==> src/rtl/viterbi_chan_ber_mon.sv <==
// Channel-impairment and BER monitor between a convolutional encoder and a Viterbi decoder.
// Symbols pass through one register stage and may have an error mask XORed in. The mode
// selects clean, periodic, burst or LFSR-random injection. Information bits are queued and
// later compared against decoder output.
// Ports:
//   clk, rst (async, active-low)
//   mode_i / err_mask_i / burst_len_i / thresh_i / win_len_i : injection controls, sampled per symbol
//   clear_i : synchronous clear of statistics, LFSR, skip counter and reference FIFO
//   sym_valid_i / sym_i -> sym_valid_o / sym_o : symbol path, latency 1
//   ref_valid_i / ref_bit_i : information bits entering the encoder (FIFO push)
//   dec_valid_i / dec_bit_i : decoder output (FIFO pop + compare)
//   sym_ct_o, inj_bit_ct_o, dec_ct_o, dec_err_ct_o : saturating statistics
//   window_done_o, ovf_o, udf_o : status (ovf/udf are sticky)

// Generic FIFO: registered pointers, read data presented combinationally from the head slot.
// Latency: a pushed entry is visible at the head the cycle after the push.
// Backpressure: no stall; push is refused when full unless a pop frees a slot in the same cycle.
module vcbm_fifo #(
    parameter int W     = 1,
    parameter int DEPTH = 64
) (
    input  logic         clk,
    input  logic         rst,
    input  logic         clr,
    input  logic         push_vld,
    input  logic [W-1:0] push_dat,
    input  logic         pop_vld,
    output logic [W-1:0] pop_dat,
    output logic         push_acc,
    output logic         pop_acc
);
    localparam int AW = (DEPTH > 1) ? $clog2(DEPTH) : 1;
    localparam logic [AW:0] FULL_CT = (AW + 1)'(DEPTH);
    localparam logic [AW:0] ONE_CT  = (AW + 1)'(1);

    logic [W-1:0]  mem [DEPTH];
    logic [AW-1:0] wr_ptr;
    logic [AW-1:0] rd_ptr;
    logic [AW:0]   count;
    logic          full;
    logic          empty;

    assign empty    = (count == '0);
    assign full     = (count == FULL_CT);
    assign pop_acc  = pop_vld & ~empty;
    // A pop in the same cycle frees the slot, so a push on a full FIFO is still accepted.
    assign push_acc = push_vld & (~full | pop_acc);
    assign pop_dat  = mem[rd_ptr];

    always_ff @(posedge clk or negedge rst) begin
        if (!rst) begin
            wr_ptr <= '0;
            rd_ptr <= '0;
            count  <= '0;
        end else if (clr) begin
            wr_ptr <= '0;
            rd_ptr <= '0;
            count  <= '0;
        end else begin
            if (push_acc) wr_ptr <= wr_ptr + AW'(1);
            if (pop_acc)  rd_ptr <= rd_ptr + AW'(1);
            case ({push_acc, pop_acc})
                2'b10:   count <= count + ONE_CT;
                2'b01:   count <= count - ONE_CT;
                default: count <= count;
            endcase
        end
    end

    // Storage needs no reset: the pointers define what is valid.
    always_ff @(posedge clk) begin
        if (push_acc && !clr) mem[wr_ptr] <= push_dat;
    end
endmodule

// Channel impairment + BER monitor top level.
// Latency: symbol path 1 cycle; statistics update the cycle after the triggering event.
// Backpressure: none; every symbol, reference bit and decoder bit is consumed when offered.
module viterbi_chan_ber_mon #(
    parameter int          SYM_W     = 2,
    parameter int          PERIOD_W  = 4,
    parameter logic [15:0] LFSR_POLY = 16'hB400,
    parameter logic [15:0] LFSR_SEED = 16'hACE1,
    parameter int          REF_DEPTH = 64,
    parameter int          DEC_SKIP  = 0,
    parameter int          CNT_W     = 32
) (
    input  logic                clk,
    input  logic                rst,
    input  logic [1:0]          mode_i,
    input  logic [SYM_W-1:0]    err_mask_i,
    input  logic [PERIOD_W-1:0] burst_len_i,
    input  logic [15:0]         thresh_i,
    input  logic [CNT_W-1:0]    win_len_i,
    input  logic                clear_i,
    input  logic                sym_valid_i,
    input  logic [SYM_W-1:0]    sym_i,
    output logic                sym_valid_o,
    output logic [SYM_W-1:0]    sym_o,
    input  logic                ref_valid_i,
    input  logic                ref_bit_i,
    input  logic                dec_valid_i,
    input  logic                dec_bit_i,
    output logic [CNT_W-1:0]    sym_ct_o,
    output logic [CNT_W-1:0]    inj_bit_ct_o,
    output logic [CNT_W-1:0]    dec_ct_o,
    output logic [CNT_W-1:0]    dec_err_ct_o,
    output logic                window_done_o,
    output logic                ovf_o,
    output logic                udf_o
);
    localparam logic [1:0]          MODE_CLEAN    = 2'd0;
    localparam logic [1:0]          MODE_PERIODIC = 2'd1;
    localparam logic [1:0]          MODE_BURST    = 2'd2;
    localparam logic [1:0]          MODE_RANDOM   = 2'd3;
    localparam logic [CNT_W-1:0]    CNT_MAX       = '1;
    localparam logic [PERIOD_W-1:0] PHASE_LAST    = '1;
    localparam int                  SKIP_W        = $clog2(DEC_SKIP + 1) + 1;

    function automatic logic [CNT_W-1:0] sat_add(input logic [CNT_W-1:0] a,
                                                 input logic [CNT_W-1:0] b);
        logic [CNT_W:0] s;
        s = {1'b0, a} + {1'b0, b};
        return s[CNT_W] ? CNT_MAX : s[CNT_W-1:0];
    endfunction

    function automatic logic [CNT_W-1:0] popcount(input logic [SYM_W-1:0] v);
        logic [CNT_W-1:0] pc;
        pc = '0;
        for (int i = 0; i < SYM_W; i++) pc = pc + CNT_W'(v[i]);
        return pc;
    endfunction

    // ------------------------------------------------------------------
    // Injection decision (uses sym_ct before this symbol's increment)
    // ------------------------------------------------------------------
    logic [15:0]         lfsr;
    logic [15:0]         lfsr_next;
    logic [PERIOD_W-1:0] phase;
    logic                win_open;
    logic                mode_hit;
    logic                inj;
    logic [CNT_W-1:0]    mask_pop;

    assign phase     = sym_ct_o[PERIOD_W-1:0];
    assign win_open  = (win_len_i == '0) || (sym_ct_o < win_len_i);
    assign lfsr_next = lfsr[0] ? ((lfsr >> 1) ^ LFSR_POLY) : (lfsr >> 1);
    assign mask_pop  = popcount(err_mask_i);

    always_comb begin
        mode_hit = 1'b0;
        case (mode_i)
            MODE_CLEAN:    mode_hit = 1'b0;
            MODE_PERIODIC: mode_hit = (phase == PHASE_LAST);
            // burst_len_i == 0 makes the compare false for every phase.
            MODE_BURST:    mode_hit = (phase < burst_len_i);
            // thresh_i == 0 can never exceed an unsigned LFSR value.
            MODE_RANDOM:   mode_hit = (lfsr < thresh_i);
            default:       mode_hit = 1'b0;
        endcase
    end

    assign inj = sym_valid_i & win_open & mode_hit;

    assign window_done_o = (win_len_i != '0) && (sym_ct_o >= win_len_i);

    // ------------------------------------------------------------------
    // Symbol path, LFSR and injection statistics
    // ------------------------------------------------------------------
    always_ff @(posedge clk or negedge rst) begin
        if (!rst) begin
            sym_valid_o  <= 1'b0;
            sym_o        <= '0;
            sym_ct_o     <= '0;
            inj_bit_ct_o <= '0;
            lfsr         <= LFSR_SEED;
        end else begin
            sym_valid_o <= sym_valid_i;
            if (clear_i) begin
                // A symbol coinciding with clear passes clean and is not counted.
                if (sym_valid_i) sym_o <= sym_i;
                sym_ct_o     <= '0;
                inj_bit_ct_o <= '0;
                lfsr         <= LFSR_SEED;
            end else if (sym_valid_i) begin
                sym_o    <= sym_i ^ (inj ? err_mask_i : '0);
                sym_ct_o <= sat_add(sym_ct_o, CNT_W'(1));
                if (inj) inj_bit_ct_o <= sat_add(inj_bit_ct_o, mask_pop);
                lfsr <= lfsr_next;
            end
        end
    end

    // ------------------------------------------------------------------
    // Reference FIFO and decoder comparison
    // ------------------------------------------------------------------
    logic        ref_push;
    logic        dec_pop;
    logic        push_acc;
    logic        pop_acc;
    logic [0:0]  ref_head;
    logic [SKIP_W-1:0] skip_ct;
    logic        skip_done;

    // Events during a clear cycle are ignored entirely.
    assign ref_push = ref_valid_i & ~clear_i;
    assign dec_pop  = dec_valid_i & ~clear_i;

    vcbm_fifo #(
        .W     (1),
        .DEPTH (REF_DEPTH)
    ) u_ref_fifo (
        .clk      (clk),
        .rst      (rst),
        .clr      (clear_i),
        .push_vld (ref_push),
        .push_dat (ref_bit_i),
        .pop_vld  (dec_pop),
        .pop_dat  (ref_head),
        .push_acc (push_acc),
        .pop_acc  (pop_acc)
    );

    // skip_ct counts up to DEC_SKIP and then parks there.
    assign skip_done = (skip_ct == SKIP_W'(DEC_SKIP));

    always_ff @(posedge clk or negedge rst) begin
        if (!rst) begin
            dec_ct_o     <= '0;
            dec_err_ct_o <= '0;
            skip_ct      <= '0;
            ovf_o        <= 1'b0;
            udf_o        <= 1'b0;
        end else if (clear_i) begin
            dec_ct_o     <= '0;
            dec_err_ct_o <= '0;
            skip_ct      <= '0;
            ovf_o        <= 1'b0;
            udf_o        <= 1'b0;
        end else begin
            if (ref_push && !push_acc) ovf_o <= 1'b1;
            if (dec_pop && !pop_acc)   udf_o <= 1'b1;
            if (pop_acc) begin
                if (!skip_done) begin
                    skip_ct <= skip_ct + SKIP_W'(1);
                end else begin
                    dec_ct_o <= sat_add(dec_ct_o, CNT_W'(1));
                    if (dec_bit_i != ref_head[0])
                        dec_err_ct_o <= sat_add(dec_err_ct_o, CNT_W'(1));
                end
            end
        end
    end
endmodule

==> config.mk <==
export PLATFORM = ihp-sg13g2
export DESIGN_NAME = viterbi_chan_ber_mon
export DESIGN_NICKNAME = d
export VERILOG_FILES = /design/src/rtl/viterbi_chan_ber_mon.sv
export SDC_FILE = /design/constraint.sdc
export NUM_CORES = 1
export LEC_CHECK = 0
export ABC_AREA = 1
export BUFFER_PORTS_ARGS = -buffer_cell sg13g2_buf_2
export CORE_MARGIN = 30
export CORE_UTILIZATION = 31
export DETAILED_ROUTE_END_ITERATION = 6
export GPL_TIMING_DRIVEN = 0
export PLACE_DENSITY_LB_ADDON = 0.3
export SLEW_MARGIN = 10
export SYNTH_ARGS = -nofsm -noshare
export SYNTH_HDL_FRONTEND = slang
export SYNTH_SLANG_ARGS = --single-unit
==> constraint.sdc <==
create_clock -name clk -period 5.3 [get_ports clk]
set_input_delay 0.265 -clock clk [delete_from_list [all_inputs] [get_ports clk]]
set_output_delay 0.265 -clock clk [all_outputs]
set_load 0.1 [all_outputs]
==> run_results.csv, run 1 <==
group,metric,value,unit
status,outcome,"finished clean",
logic_synthesis,synth_common_cells,"sg13g2_nand2_1, sg13g2_o21ai_1, sg13g2_inv_1",
route,final_antenna_net_count,0,
route,top_layer,"Metal4",
logic_synthesis,synth_largest_area_cell,"sg13g2_dfrbpq_1",
global_route,grt_remaining_overflow,0,
power_and_ir_drop,peakVddDrop,8.79,mV
final_layout,final_util,37.3,%
setup_path,r2r-start,"sym_ct_o[2]$_DFFE_PN0P_",
logic_synthesis,synthesis.area,0.0247,mm2
route,dr.first_iter.drc_count,578,
sta,fanout_violations,0,
setup_path,cpLargestDelayFamily,"simple AND/OR/NAND/NOR gates",
route,wire_per_inst,28.7,um
floorplan,fp.coreArea,0.0788,mm2
final_layout,ff_latch_area,0.0114,mm2
worst_hold_path,hold_depth,1,
run,cap_viol_max_count,0,
sta,finalCriticalPeriod,3.84,ns
placement,gp_congestion,0.555,
route,route.vias.total,13200,
final_layout,design_area,0.0294,mm2
sta,relSlewSlack,63.8,%
clocking,cts_hold_repair.buffers,0,
sta,drv_slew,0,
setup_path,critical_path_required,5.42,ns
sta,fin_setup_tns,0,ns
global_route,antenna_violations_before_repair,0,
setup_path,worstReg2RegEnd,"sym_ct_o[24]$_DFFE_PN0P_",
global_route,grt_pass1_vias,13200,
logic_synthesis,seq_area_frac_synth,46.1,%
floorplan,fp.dieArea,0.117,mm2
logic_synthesis,post_synth_inst_count,1836,
floorplan,tapCellCount,0,
setup_path,cp_num_buf_inv,5,
floorplan,floorplan.initialDensity,31.3,%
logic_synthesis,yosys.area.top_type_share,46.1,%
worst_hold_path,hold_path.startpoint,"sym_valid_i",
sta,finalHoldViolations,0,
clocking,ctsLongestPathBuffers,3,
setup_path,worst_setup_path_start_kind,"flop",
floorplan,floorplan.die.width,342,um
final_layout,insertedDiodeCount,0,
logic_synthesis,yosys_warnings,1,
setup_path,r2r_cells,20,
global_route,grt_usage,7.02,%
clocking,cts-root-buf,"sg13g2_buf_16",
setup_path,cell_with_the_biggest_individual_delay_on_the_critical_path,"sg13g2_nand4_1",
route,metal3WireLength,29000,um
floorplan,top_level_ports,200,
logic_synthesis,postSynth.topFlopCell,"sg13g2_dfrbpq_1",
final_layout,layout-drive-gt1-share,12.6,%
sta,final.period_utilization,72.4,%
final_layout,fillers,5087,
logic_synthesis,synth_seq_cells,232,
logic_synthesis,synthDistinctLibCells,33,
setup_path,timing.critical_path.fanout_max,8,
clocking,cts_buffers,38,
setup_path,setup.worst_path.end_class,"flop",
floorplan,chipHeight,342,um
final_layout,multi_input_comb_area,0.0114,mm2
placement,hpwlAfterDp,51300,um
setup_path,cp_common_cell,"sg13g2_nor3_2",
setup_path,crit_path_cell_trace,"inv_4 -> nor3_2 -> nand4_1 -> nor3_2 -> nand4_1 -> nor3_2 -> nand4_1 -> nor3_2 -> nand3_1 -> nor3_2 -> nand3_1 -> nor3_2 -> nand3_1 -> buf_4 -> buf_1 -> buf_8 -> buf_1 -> nand2_1 -> nand2_1 -> o21ai_1",
clocking,post_cts_clock_slew_at_the_launch_and_capture_registers_of_the_worst_setup_and_hold_paths,0.03,ns
power_and_ir_drop,total_power,4.70,mW
clocking,clock_sink_count,232,
logic_synthesis,syn_area_per_cell,13.4,um2
setup_path,timing.reg2reg.setup_slack,1.46,ns
clocking,clk-insertion-delay-late,0.26,ns
route,post-route-drc-count,0,
floorplan,num_rows,74,
setup_path,critical-path-max-stage-delay,0.32,ns
global_route,grt_start_max_net_pins,9,
sta,peak_freq,261,MHz
clocking,cts_repair_resize_count,0,
placement,area_post_placement,0.0276,mm2
sta,grt_setup_unrepaired,"no",
logic_synthesis,largest_cells_by_area_after_synthesis,"sg13g2_dfrbpq_1, sg13g2_nand2_1, sg13g2_o21ai_1, sg13g2_inv_1, sg13g2_xnor2_1",
route,metal4RoutedLength,1480,um
final_layout,synthToLayoutAreaGrowth,19.4,%
worst_hold_path,hold-path-endpoint,"sym_valid_o$_DFF_PN0_",
route,drt_pre_antenna_iters,4,
sta,tightestPinTransition,0.907,ns
power_and_ir_drop,p_per_area,160,mW/mm2
setup_path,worst-endpoint-arrival,3.96,ns
placement,buffer_ports.inserted,198,
sta,final-setup-viol-count,0,
sta,hold_ws,0.108,ns
worst_hold_path,hold_path_class,"input pin to flop",
route,viasPerCell,5.91,
route,drt_wl_total,63900,um
clocking,cts_htree_levels,3,
clocking,tritoncts,"built",
setup_path,criticalPathCategory,"flop to flop",
logic_synthesis,post-synth-top-count-cell,"sg13g2_nand2_1",
global_route,grt_first_pass_wirelength,95500,um
clocking,post-cts-setup-buffers,0,
power_and_ir_drop,p_leak,3220,nW
final_layout,design.final.nets,2294,
route,routedLengthmetal2,33400,um
sta,fin_skew,0.00673,ns
[sequential cells by signal, summed over array words and instances (netlist names)]
register           flops
u_ref_fifo.mem        64
dec_ct_o              32
dec_err_ct_o          32
inj_bit_ct_o          32
sym_ct_o              32
lfsr                  16
u_ref_fifo.count       7
u_ref_fifo.rd_ptr      6
u_ref_fifo.wr_ptr      6
sym_o                  2
ovf_o                  1
sym_valid_o            1
udf_o                  1
[logic make-up (layout without fill, tap and decap cells)]
family | count (synthesis) | after routing | synth area share, %
and+or+nand+nor | 844 | 844 | 27.6
AOI/OAI and AO/OA | 378 | 378 | 14.4
buffers and inverters | 308 | 638 | 7.63
DFF | 232 | 232 | 46.1
xor gates and xnor gates | 71 | 71 | 4.18
muxes | 2 | 2 | 0.147
other | 1 | 64 | 0.0294
[placed cells by master (no fill, tap or decap), types with 58 or more instances in the layout]
master           count
sg13g2_buf_1       152
sg13g2_nor2_1      105
sg13g2_nand2b_1     58
sg13g2_a21oi_1      71
sg13g2_inv_1       236
sg13g2_xnor2_1      59
sg13g2_nand2_1     493
sg13g2_o21ai_1     262
sg13g2_dfrbpq_1    232
sg13g2_tiehi        64
sg13g2_buf_2       201
sg13g2_nand3_1      63
[worst register-to-register path, stage delays in order, from the launching register on]
cell,delay (ns)
sg13g2_dfrbpq_1,0.28
sg13g2_inv_4,0.07
sg13g2_nor3_2,0.14
sg13g2_nand4_1,0.28
sg13g2_nor3_2,0.19
sg13g2_nand4_1,0.32
sg13g2_nor3_2,0.18
sg13g2_nand4_1,0.32
sg13g2_nor3_2,0.19
sg13g2_nand3_1,0.22
sg13g2_nor3_2,0.17
sg13g2_nand3_1,0.27
sg13g2_nor3_2,0.18
sg13g2_nand3_1,0.11
sg13g2_buf_4,0.11
sg13g2_buf_1,0.17
sg13g2_buf_8,0.12
sg13g2_buf_1,0.18
sg13g2_nand2_1,0.07
sg13g2_nand2_1,0.05
sg13g2_o21ai_1,0.05
[layer usage]
| metal | global-route usage, % | vias up |
|---|---|---|
| Metal5 | 0 | - |
| Metal4 | 0.0326 | 0 |
| Metal3 | 11.5 | 229 |
| Metal2 | 17.0 | 6082 |
| Metal1 | - | 6852 |
[through the flow]
stage	setup slack [ns]	instances
2_1_floorplan	2.23	1899
3_3_place_gp	2.03	2097
3_5_place_dp	1.51	2188
4_1_cts	1.48	2229
5_1_grt	1.09	2229
6_report	1.46	2229
[power by group]
| part | internal, mW | switching, mW |
|---|---|---|
| Combinational | 0.149 | 0.365 |
| Sequential | 2.46 | 0.0340 |
| Clock | 1.13 | 0.563 |
[area by class of cell]
class | count | share of cell area [%]
buffer | 70 | 1.95
tie | 64 | 1.58
timing repair buffer | 289 | 8.35
inverter | 238 | 4.44
multi-input combinational | 1295 | 38.8
sequential | 232 | 38.6
clock buffer | 41 | 6.32
[how the worst max path moves through the flow]
stage,start,to,slack (ns),cells past startpoint
after floorplan,sym_ct_o[0]$_DFFE_PN0P_,sym_ct_o[1]$_DFFE_PN0P_,2.23,18
after global placement,sym_ct_o[2]$_DFFE_PN0P_,sym_ct_o[18]$_DFFE_PN0P_,2.03,18
after detailed placement,sym_ct_o[2]$_DFFE_PN0P_,sym_ct_o[24]$_DFFE_PN0P_,1.51,20
after CTS,sym_ct_o[2]$_DFFE_PN0P_,sym_ct_o[24]$_DFFE_PN0P_,1.48,20
after global routing,sym_ct_o[2]$_DFFE_PN0P_,sym_ct_o[24]$_DFFE_PN0P_,1.09,20
final,sym_ct_o[2]$_DFFE_PN0P_,sym_ct_o[24]$_DFFE_PN0P_,1.46,20
(Power assumes the default switching activity.)
==> inputs of run 2 (changes only) <==
==> constraint.sdc (replaced) <==
create_clock -name clk -period 3.9 [get_ports clk]
set_input_delay 0.195 -clock clk [delete_from_list [all_inputs] [get_ports clk]]
set_output_delay 0.195 -clock clk [all_outputs]
set_load 0.1 [all_outputs]
==> run 2 against run 1 <==
Via count increased by 0.32%. Count of clock-buffer cells in the layout is the same. Design area increased by 0.26%. Critical endpoint unchanged. Critical path depth rose by 2. Global-route usage did not move. Sequential power is 36% higher. Largest power group unchanged. Worst setup slack got worse by 1.2 ns. Routed wire length about the same. Final cell count grew 0.27%. Worst hold slack improved by 0.025 ns. Sequential cell count did not move. Core utilization rose by 0.099 points.
==> run_results.csv, run 2 (synthesized netlist as in run 1, its figures left out) <==
group,metric,value,unit
placement,area_post_placement,0.0276,mm2
floorplan,top_level_ports,200,
final_layout,layout-drive-gt1-share,12.7,%
setup_path,setup.worst_path.start,"sym_ct_o[2]$_DFFE_PN0P_",
setup_path,setup.worst_path.end_class,"flop",
route,drt_wl_total,63900,um
final_layout,synthToLayoutAreaGrowth,19.7,%
status,outcome,"finished clean",
clocking,post_cts_clock_slew_at_the_launch_and_capture_registers_of_the_worst_setup_and_hold_paths,0.03,ns
sta,drv_slew,0,
route,drt_pre_antenna_iters,4,
route,post-route-drc-count,0,
final_layout,design_area,0.0295,mm2
setup_path,timing.critical_path.fanout_max,8,
worst_hold_path,hold_path.startpoint,"dec_valid_i",
global_route,grt_start_max_net_pins,9,
sta,timing.final.ws_setup,0.303,ns
placement,hpwlAfterDp,51300,um
placement,buffer_ports.inserted,198,
route,dr.first_iter.drc_count,579,
setup_path,worst-endpoint-arrival,3.72,ns
final_layout,final_cells,2235,
clocking,clock_sink_count,232,
final_layout,top_register,"u_ref_fifo.mem",
sta,finalHoldViolations,0,
clocking,clk-insertion-delay-late,0.26,ns
global_route,grt_usage,7.02,%
setup_path,cell_with_the_biggest_individual_delay_on_the_critical_path,"sg13g2_nand4_1",
sta,final.period_utilization,92.2,%
global_route,antenna_violations_before_repair,0,
clocking,cts-root-buf,"sg13g2_buf_16",
placement,gp_congestion,0.555,
route,route.vias.total,13200,
run,cap_viol_max_count,0,
setup_path,criticalPathCategory,"flop to flop",
final_layout,fillers,5085,
setup_path,critical_path_required,4.02,ns
setup_path,r2r-start,"sym_ct_o[2]$_DFFE_PN0P_",
clocking,cts_htree_levels,3,
final_layout,design.final.nets,2300,
route,wire_per_inst,28.6,um
floorplan,floorplan.initialDensity,31.3,%
final_layout,insertedDiodeCount,0,
sta,finalCriticalPeriod,3.60,ns
clocking,ctsLongestPathBuffers,3,
sta,tightestPinTransition,0.928,ns
floorplan,chipHeight,342,um
sta,final-setup-viol-count,0,
final_layout,layout_common_cells,"sg13g2_nand2_1, sg13g2_o21ai_1, sg13g2_inv_1",
setup_path,crit_path_cell_trace,"inv_4 -> nor3_2 -> nand4_1 -> nor3_2 -> nand4_1 -> buf_4 -> nor3_2 -> nand4_1 -> buf_4 -> nor3_2 -> nand3_1 -> nor3_2 -> nand3_1 -> nor3_2 -> nand3_1 -> buf_4 -> buf_1 -> buf_8 -> buf_1 -> nand2_1 -> nand2_1 -> o21ai_1",
power_and_ir_drop,total_power,6.38,mW
sta,relSlewSlack,63.0,%
power_and_ir_drop,p_leak,3220,nW
floorplan,fp.coreArea,0.0788,mm2
setup_path,cp_common_cell,"sg13g2_nor3_2",
clocking,cts_buffers,38,
route,viasPerCell,5.91,
sta,fanout_violations,0,
power_and_ir_drop,peakVddDrop,11.9,mV
floorplan,fp.dieArea,0.117,mm2
placement,number_of_instances_in_the_placed_design,2188,
sta,fin_skew,0.00698,ns
sta,peak_freq,278,MHz
power_and_ir_drop,p_per_area,216,mW/mm2
global_route,grt_pass1_vias,13200,
global_route,grt_remaining_overflow,0,
route,final_antenna_net_count,0,
floorplan,num_rows,74,
setup_path,critical-path-max-stage-delay,0.29,ns
final_layout,layout_commonest_cell,"sg13g2_nand2_1",
global_route,grt_first_pass_wirelength,95500,um
sta,hold_ws,0.133,ns
floorplan,floorplan.die.width,342,um
clocking,tritoncts,"built",
placement,placement_setup_slack,0.115,ns
final_layout,largest_register_ff_count,64,
setup_path,worst_setup_path_start_kind,"flop",
worst_hold_path,hold_path_class,"input pin to flop",
floorplan,tapCellCount,0,
-- run 2: cell type report --
class	count	area (um2)	share of cell area, %
multi-input combinational	1295	11400	38.7
clock buffer	41	1860	6.30
tie	64	464	1.57
sequential	232	11400	38.5
buffer	70	575	1.95
inverter	238	1310	4.43
timing repair buffer	295	2520	8.55
-- run 2: worst paths after layout --
path	to	slack [ns]	depth (start not counted)
min in group asynchronous	lfsr[8]$_DFFE_PN0P_	0.53	3
worst max register to register	sym_ct_o[24]$_DFFE_PN0P_	0.30	22
max in group asynchronous	dec_err_ct_o[13]$_DFFE_PN0P_	2.39	7
worst min-delay path	udf_o$_DFFE_PN0P_	0.13	3
worst max-delay path	sym_ct_o[24]$_DFFE_PN0P_	0.30	22
worst min register to register	u_ref_fifo.mem[54]$_DFFE_PP_	0.29	2
-- run 2: worst max-delay path: cells and delay by family (launching register included) --
family                 cells  cell delay (ns)
AND/OR/NAND/NOR           14             2.23
buffers and inverters      7             0.91
flip-flops                 1             0.28
AO/OA/AOI/OAI              1             0.05
-- run 2: timing repair --
item / in CTS / in global routing
gates resized for setup: 0 / 1
endpoints found under the hold margin: 1 / 0
setup buffers: 0 / 5
setup endpoints to repair: 0 / 35
hold buffers: 1 / 0
-- run 2: through the flow --
step,util [%],setup TNS [ns]
CTS,37.4,0
global route,37.4,-0.0312
floorplan,-,0
detailed placement,35.0,0
finish,37.4,0
global placement,34.1,0
-- run 2: power by group --
group / internal [mW] / switching (mW) / total [mW]
sequential: 3.34 / 0.0458 / 3.39
combinational: 0.202 / 0.497 / 0.699
clock: 1.53 / 0.762 / 2.29
total: 5.07 / 1.30 / 6.38
-- run 2: metal layers --
metal   global-route usage, %  routed length (um)
Metal3                   11.5               29100
Metal2                   17.0               33400
Metal4                 0.0326                1460
Metal5                      0                   0
==> inputs of run 3 (changes only) <==
--- a/config.mk
+++ b/config.mk
@@ -5,13 +5,12 @@
 export SDC_FILE = /design/constraint.sdc
 export NUM_CORES = 1
 export LEC_CHECK = 0
-export ABC_AREA = 1
 export BUFFER_PORTS_ARGS = -buffer_cell sg13g2_buf_2
 export CORE_MARGIN = 30
 export CORE_UTILIZATION = 31
 export DETAILED_ROUTE_END_ITERATION = 6
 export GPL_TIMING_DRIVEN = 0
-export PLACE_DENSITY_LB_ADDON = 0.3
+export PLACE_DENSITY = 0.59
 export SLEW_MARGIN = 10
 export SYNTH_ARGS = -nofsm -noshare
 export SYNTH_HDL_FRONTEND = slang
==> run 3 against run 2 <==
Count of clock-buffer cells in the layout unchanged. Worst hold slack better by 0.033 ns. Critical path depth decreased by 7. Clock power is essentially flat. Critical endpoint is now dec_err_ct_o[16]$_DFFE_PN0P_. Largest power group unchanged. Critical path type unchanged. Worst setup slack improved by 0.78 ns. First-iteration DRC count is 24% higher. Combinational power grew 6.4%. Sequential share of layout area increased by 0.23 points. Core utilization shrank 0.098 points. Design area shrank 0.60%. Maximum frequency grew 28%. Sequential power barely moved.
==> run_results.csv, run 3 <==
group,metric,value,unit
global_route,antenna_violations_before_repair,0,
setup_path,setup.worst_path.end_class,"flop",
route,final_antenna_net_count,0,
sta,peak_freq,355,MHz
worst_hold_path,hold_path_class,"input pin to flop",
route,route.vias.total,12800,
sta,tightestPinTransition,0.442,ns
setup_path,timing.critical_path.fanout_max,8,
floorplan,floorplan.die.width,341,um
floorplan,num_rows,74,
sta,grt_setup_unrepaired,"no",
status,outcome,"finished clean",
final_layout,largest_register_ff_count,64,
sta,final.period_utilization,72.3,%
placement,gp_congestion,0.564,
route,wire_per_inst,33.9,um
placement,placement_setup_slack,1.10,ns
logic_synthesis,yosys.area.top_type_share,46.4,%
final_layout,layout_common_cells,"sg13g2_dfrbpq_1, sg13g2_buf_2, sg13g2_buf_1",
sta,relSlewSlack,82.4,%
placement,hpwlAfterDp,52500,um
setup_path,worst_setup_path_start_kind,"flop",
final_layout,synthToLayoutAreaGrowth,19.6,%
floorplan,chipHeight,341,um
logic_synthesis,synthesis.area,0.0245,mm2
logic_synthesis,yosys_warnings,1,
clocking,clk-insertion-delay-late,0.26,ns
sta,fin_skew,0.00579,ns
final_layout,insertedDiodeCount,0,
logic_synthesis,seq_area_frac_synth,46.4,%
final_layout,top_register,"u_ref_fifo.mem",
setup_path,cell_with_the_biggest_individual_delay_on_the_critical_path,"sg13g2_mux4_1",
clocking,cts_htree_levels,3,
power_and_ir_drop,total_power,6.41,mW
logic_synthesis,syn_area_per_cell,15.8,um2
setup_path,timing.reg2reg.setup_slack,1.08,ns
final_layout,layout_commonest_cell,"sg13g2_dfrbpq_1",
logic_synthesis,post_synth_inst_count,1549,
clocking,post-cts-setup-buffers,0,
logic_synthesis,synthDistinctLibCells,38,
clocking,clock_sink_count,232,
logic_synthesis,synth_common_cells,"sg13g2_dfrbpq_1, sg13g2_nor2_1, sg13g2_a21oi_1",
setup_path,cpLargestDelayFamily,"buffers and inverters",
sta,finalHoldViolations,0,
setup_path,crit_path_cell_trace,"buf_4 -> buf_2 -> buf_1 -> mux4_1 -> nand3_1 -> nand3_1 -> nor2_1 -> a22oi_1 -> mux2_1 -> buf_2 -> buf_1 -> buf_2 -> buf_1 -> a21oi_1 -> nor3_1",
setup_path,cp_num_buf_inv,7,
run,cap_viol_max_count,0,
clocking,ctsLongestPathBuffers,3,
setup_path,critical_path_required,4.02,ns
setup_path,worst-endpoint-arrival,2.94,ns
logic_synthesis,synth_seq_cells,232,
logic_synthesis,post-synth-top-count-cell,"sg13g2_dfrbpq_1",
sta,fin_setup_tns,0,ns
sta,final-setup-viol-count,0,
floorplan,tapCellCount,0,
power_and_ir_drop,p_per_area,219,mW/mm2
final_layout,final_util,37.3,%
placement,buffer_ports.inserted,197,
route,dr.first_iter.drc_count,716,
power_and_ir_drop,p_leak,3220,nW
final_layout,fillers,4977,
logic_synthesis,postSynth.topFlopCell,"sg13g2_dfrbpq_1",
global_route,grt_remaining_overflow,0,
final_layout,layout-drive-gt1-share,14.4,%
sta,finalCriticalPeriod,2.82,ns
power_and_ir_drop,peakVddDrop,3.10,mV
setup_path,worstReg2RegEnd,"dec_err_ct_o[16]$_DFFE_PN0P_",
route,post-route-drc-count,0,
global_route,grt_first_pass_wirelength,97100,um
sta,timing.final.ws_setup,1.08,ns
route,drt_wl_total,66000,um
clocking,tritoncts,"built",
route,viasPerCell,6.56,
setup_path,r2r_cells,15,
global_route,grt_start_max_net_pins,9,
sta,fanout_violations,0,
clocking,post_cts_clock_slew_at_the_launch_and_capture_registers_of_the_worst_setup_and_hold_paths,0.03,ns
clocking,cts_repair_resize_count,0,
global_route,grt_usage,7.18,%
floorplan,top_level_ports,200,
clocking,cts_buffers,38,
logic_synthesis,synth_largest_area_cell,"sg13g2_dfrbpq_1",
logic_synthesis,largest_cells_by_area_after_synthesis,"sg13g2_dfrbpq_1, sg13g2_mux2_1, sg13g2_nor2_1, sg13g2_a21oi_1, sg13g2_o21ai_1",
floorplan,fp.coreArea,0.0785,mm2
setup_path,criticalPathCategory,"flop to flop",
worst_hold_path,hold-path-endpoint,"sym_o[0]$_DFFE_PN0P_",
clocking,cts-root-buf,"sg13g2_buf_16",
sta,hold_ws,0.165,ns
global_route,grt_pass1_vias,12600,
floorplan,fp.dieArea,0.116,mm2
setup_path,critical-path-max-stage-delay,0.34,ns
worst_hold_path,hold_path.startpoint,"sym_i[0]",
setup_path,r2r-start,"u_ref_fifo.rd_ptr[2]$_DFFE_PN0P_",
sta,drv_slew,0,
route,drt_pre_antenna_iters,5,
clocking,cts_hold_repair.buffers,1,
floorplan,floorplan.initialDensity,31.2,%
worst_hold_path,hold_depth,3,
final_layout,design.final.nets,2012,
run 3: cell count changes in the layout (fill, tap and decap cells not counted), sizes merged, moves of 25 or more:
cell	previous run	this run
buf	405	456
nor2	111	176
o21ai	262	117
nor3	50	75
a21oi	74	121
nor2b	8	44
inv	238	83
nand2b	58	29
nand2	499	108
xnor2	59	12
a221oi	2	34
and2	8	47
mux2	2	84
run 3: routing by layer:
metal	routed length (um)	vias to the layer above	global-route usage (%)
Metal5	71	-	0
Metal4	1920	6	0.262
Metal3	30200	294	11.7
Metal2	33800	6114	17.3
Metal1	-	6350	-
run 3: worst max-delay path by stage:
stage / depth (start not counted) / start / endpoint / slack [ns]
3_3_place_gp: 1 / rst / inj_bit_ct_o[18]$_DFFE_PN0P_ / 1.19
5_1_grt: 15 / u_ref_fifo.rd_ptr[2]$_DFFE_PN0P_ / dec_err_ct_o[23]$_DFFE_PN0P_ / 0.87
3_5_place_dp: 15 / u_ref_fifo.rd_ptr[2]$_DFFE_PN0P_ / dec_err_ct_o[16]$_DFFE_PN0P_ / 1.10
4_1_cts: 15 / u_ref_fifo.rd_ptr[2]$_DFFE_PN0P_ / dec_err_ct_o[16]$_DFFE_PN0P_ / 1.07
2_1_floorplan: 15 / sym_ct_o[0]$_DFFE_PN0P_ / sym_ct_o[20]$_DFFE_PN0P_ / 1.50
6_report: 15 / u_ref_fifo.rd_ptr[2]$_DFFE_PN0P_ / dec_err_ct_o[16]$_DFFE_PN0P_ / 1.08
run 3: area by class of cell:
class | instances | area, um2 | area share (%)
Sequential cell | 232 | 11400 | 38.7
Buffer | 122 | 1070 | 3.64
Timing Repair Buffer | 294 | 2500 | 8.52
Inverter | 83 | 452 | 1.54
Clock buffer | 41 | 1860 | 6.34
Tie cell | 64 | 464 | 1.58
Multi-Input combinational cell | 1111 | 11600 | 39.6
run 3: power by group:
group / switching (mW) / internal, mW / total, mW
clock: 0.767 / 1.53 / 2.30
combinational: 0.483 / 0.261 / 0.744
sequential: 0.0310 / 3.34 / 3.37
run 3: stage by stage:
step                      instance area [um2]  instances
after floorplan                         25000       1612
after global placement                  26800       1809
after detailed placement                27500       1905
after CTS                               29300       1947
after global routing                    29300       1947
final                                   29300       1947
run 3: kinds of logic after synthesis:
kind of cell	synth area share (%)
AO/OA/AOI/OAI	12.1
XOR/XNOR	1.84
buffers and inverters	6.19
flip-flops	46.4
multiplexers	8.55
other	0.0296
AND/OR/NAND/NOR	25.0
run 3: worst min-delay path, cell delays in order:
cell	delay, ns
sg13g2_buf_2	0.06
sg13g2_xor2_1	0.08
sg13g2_a21oi_1	0.06
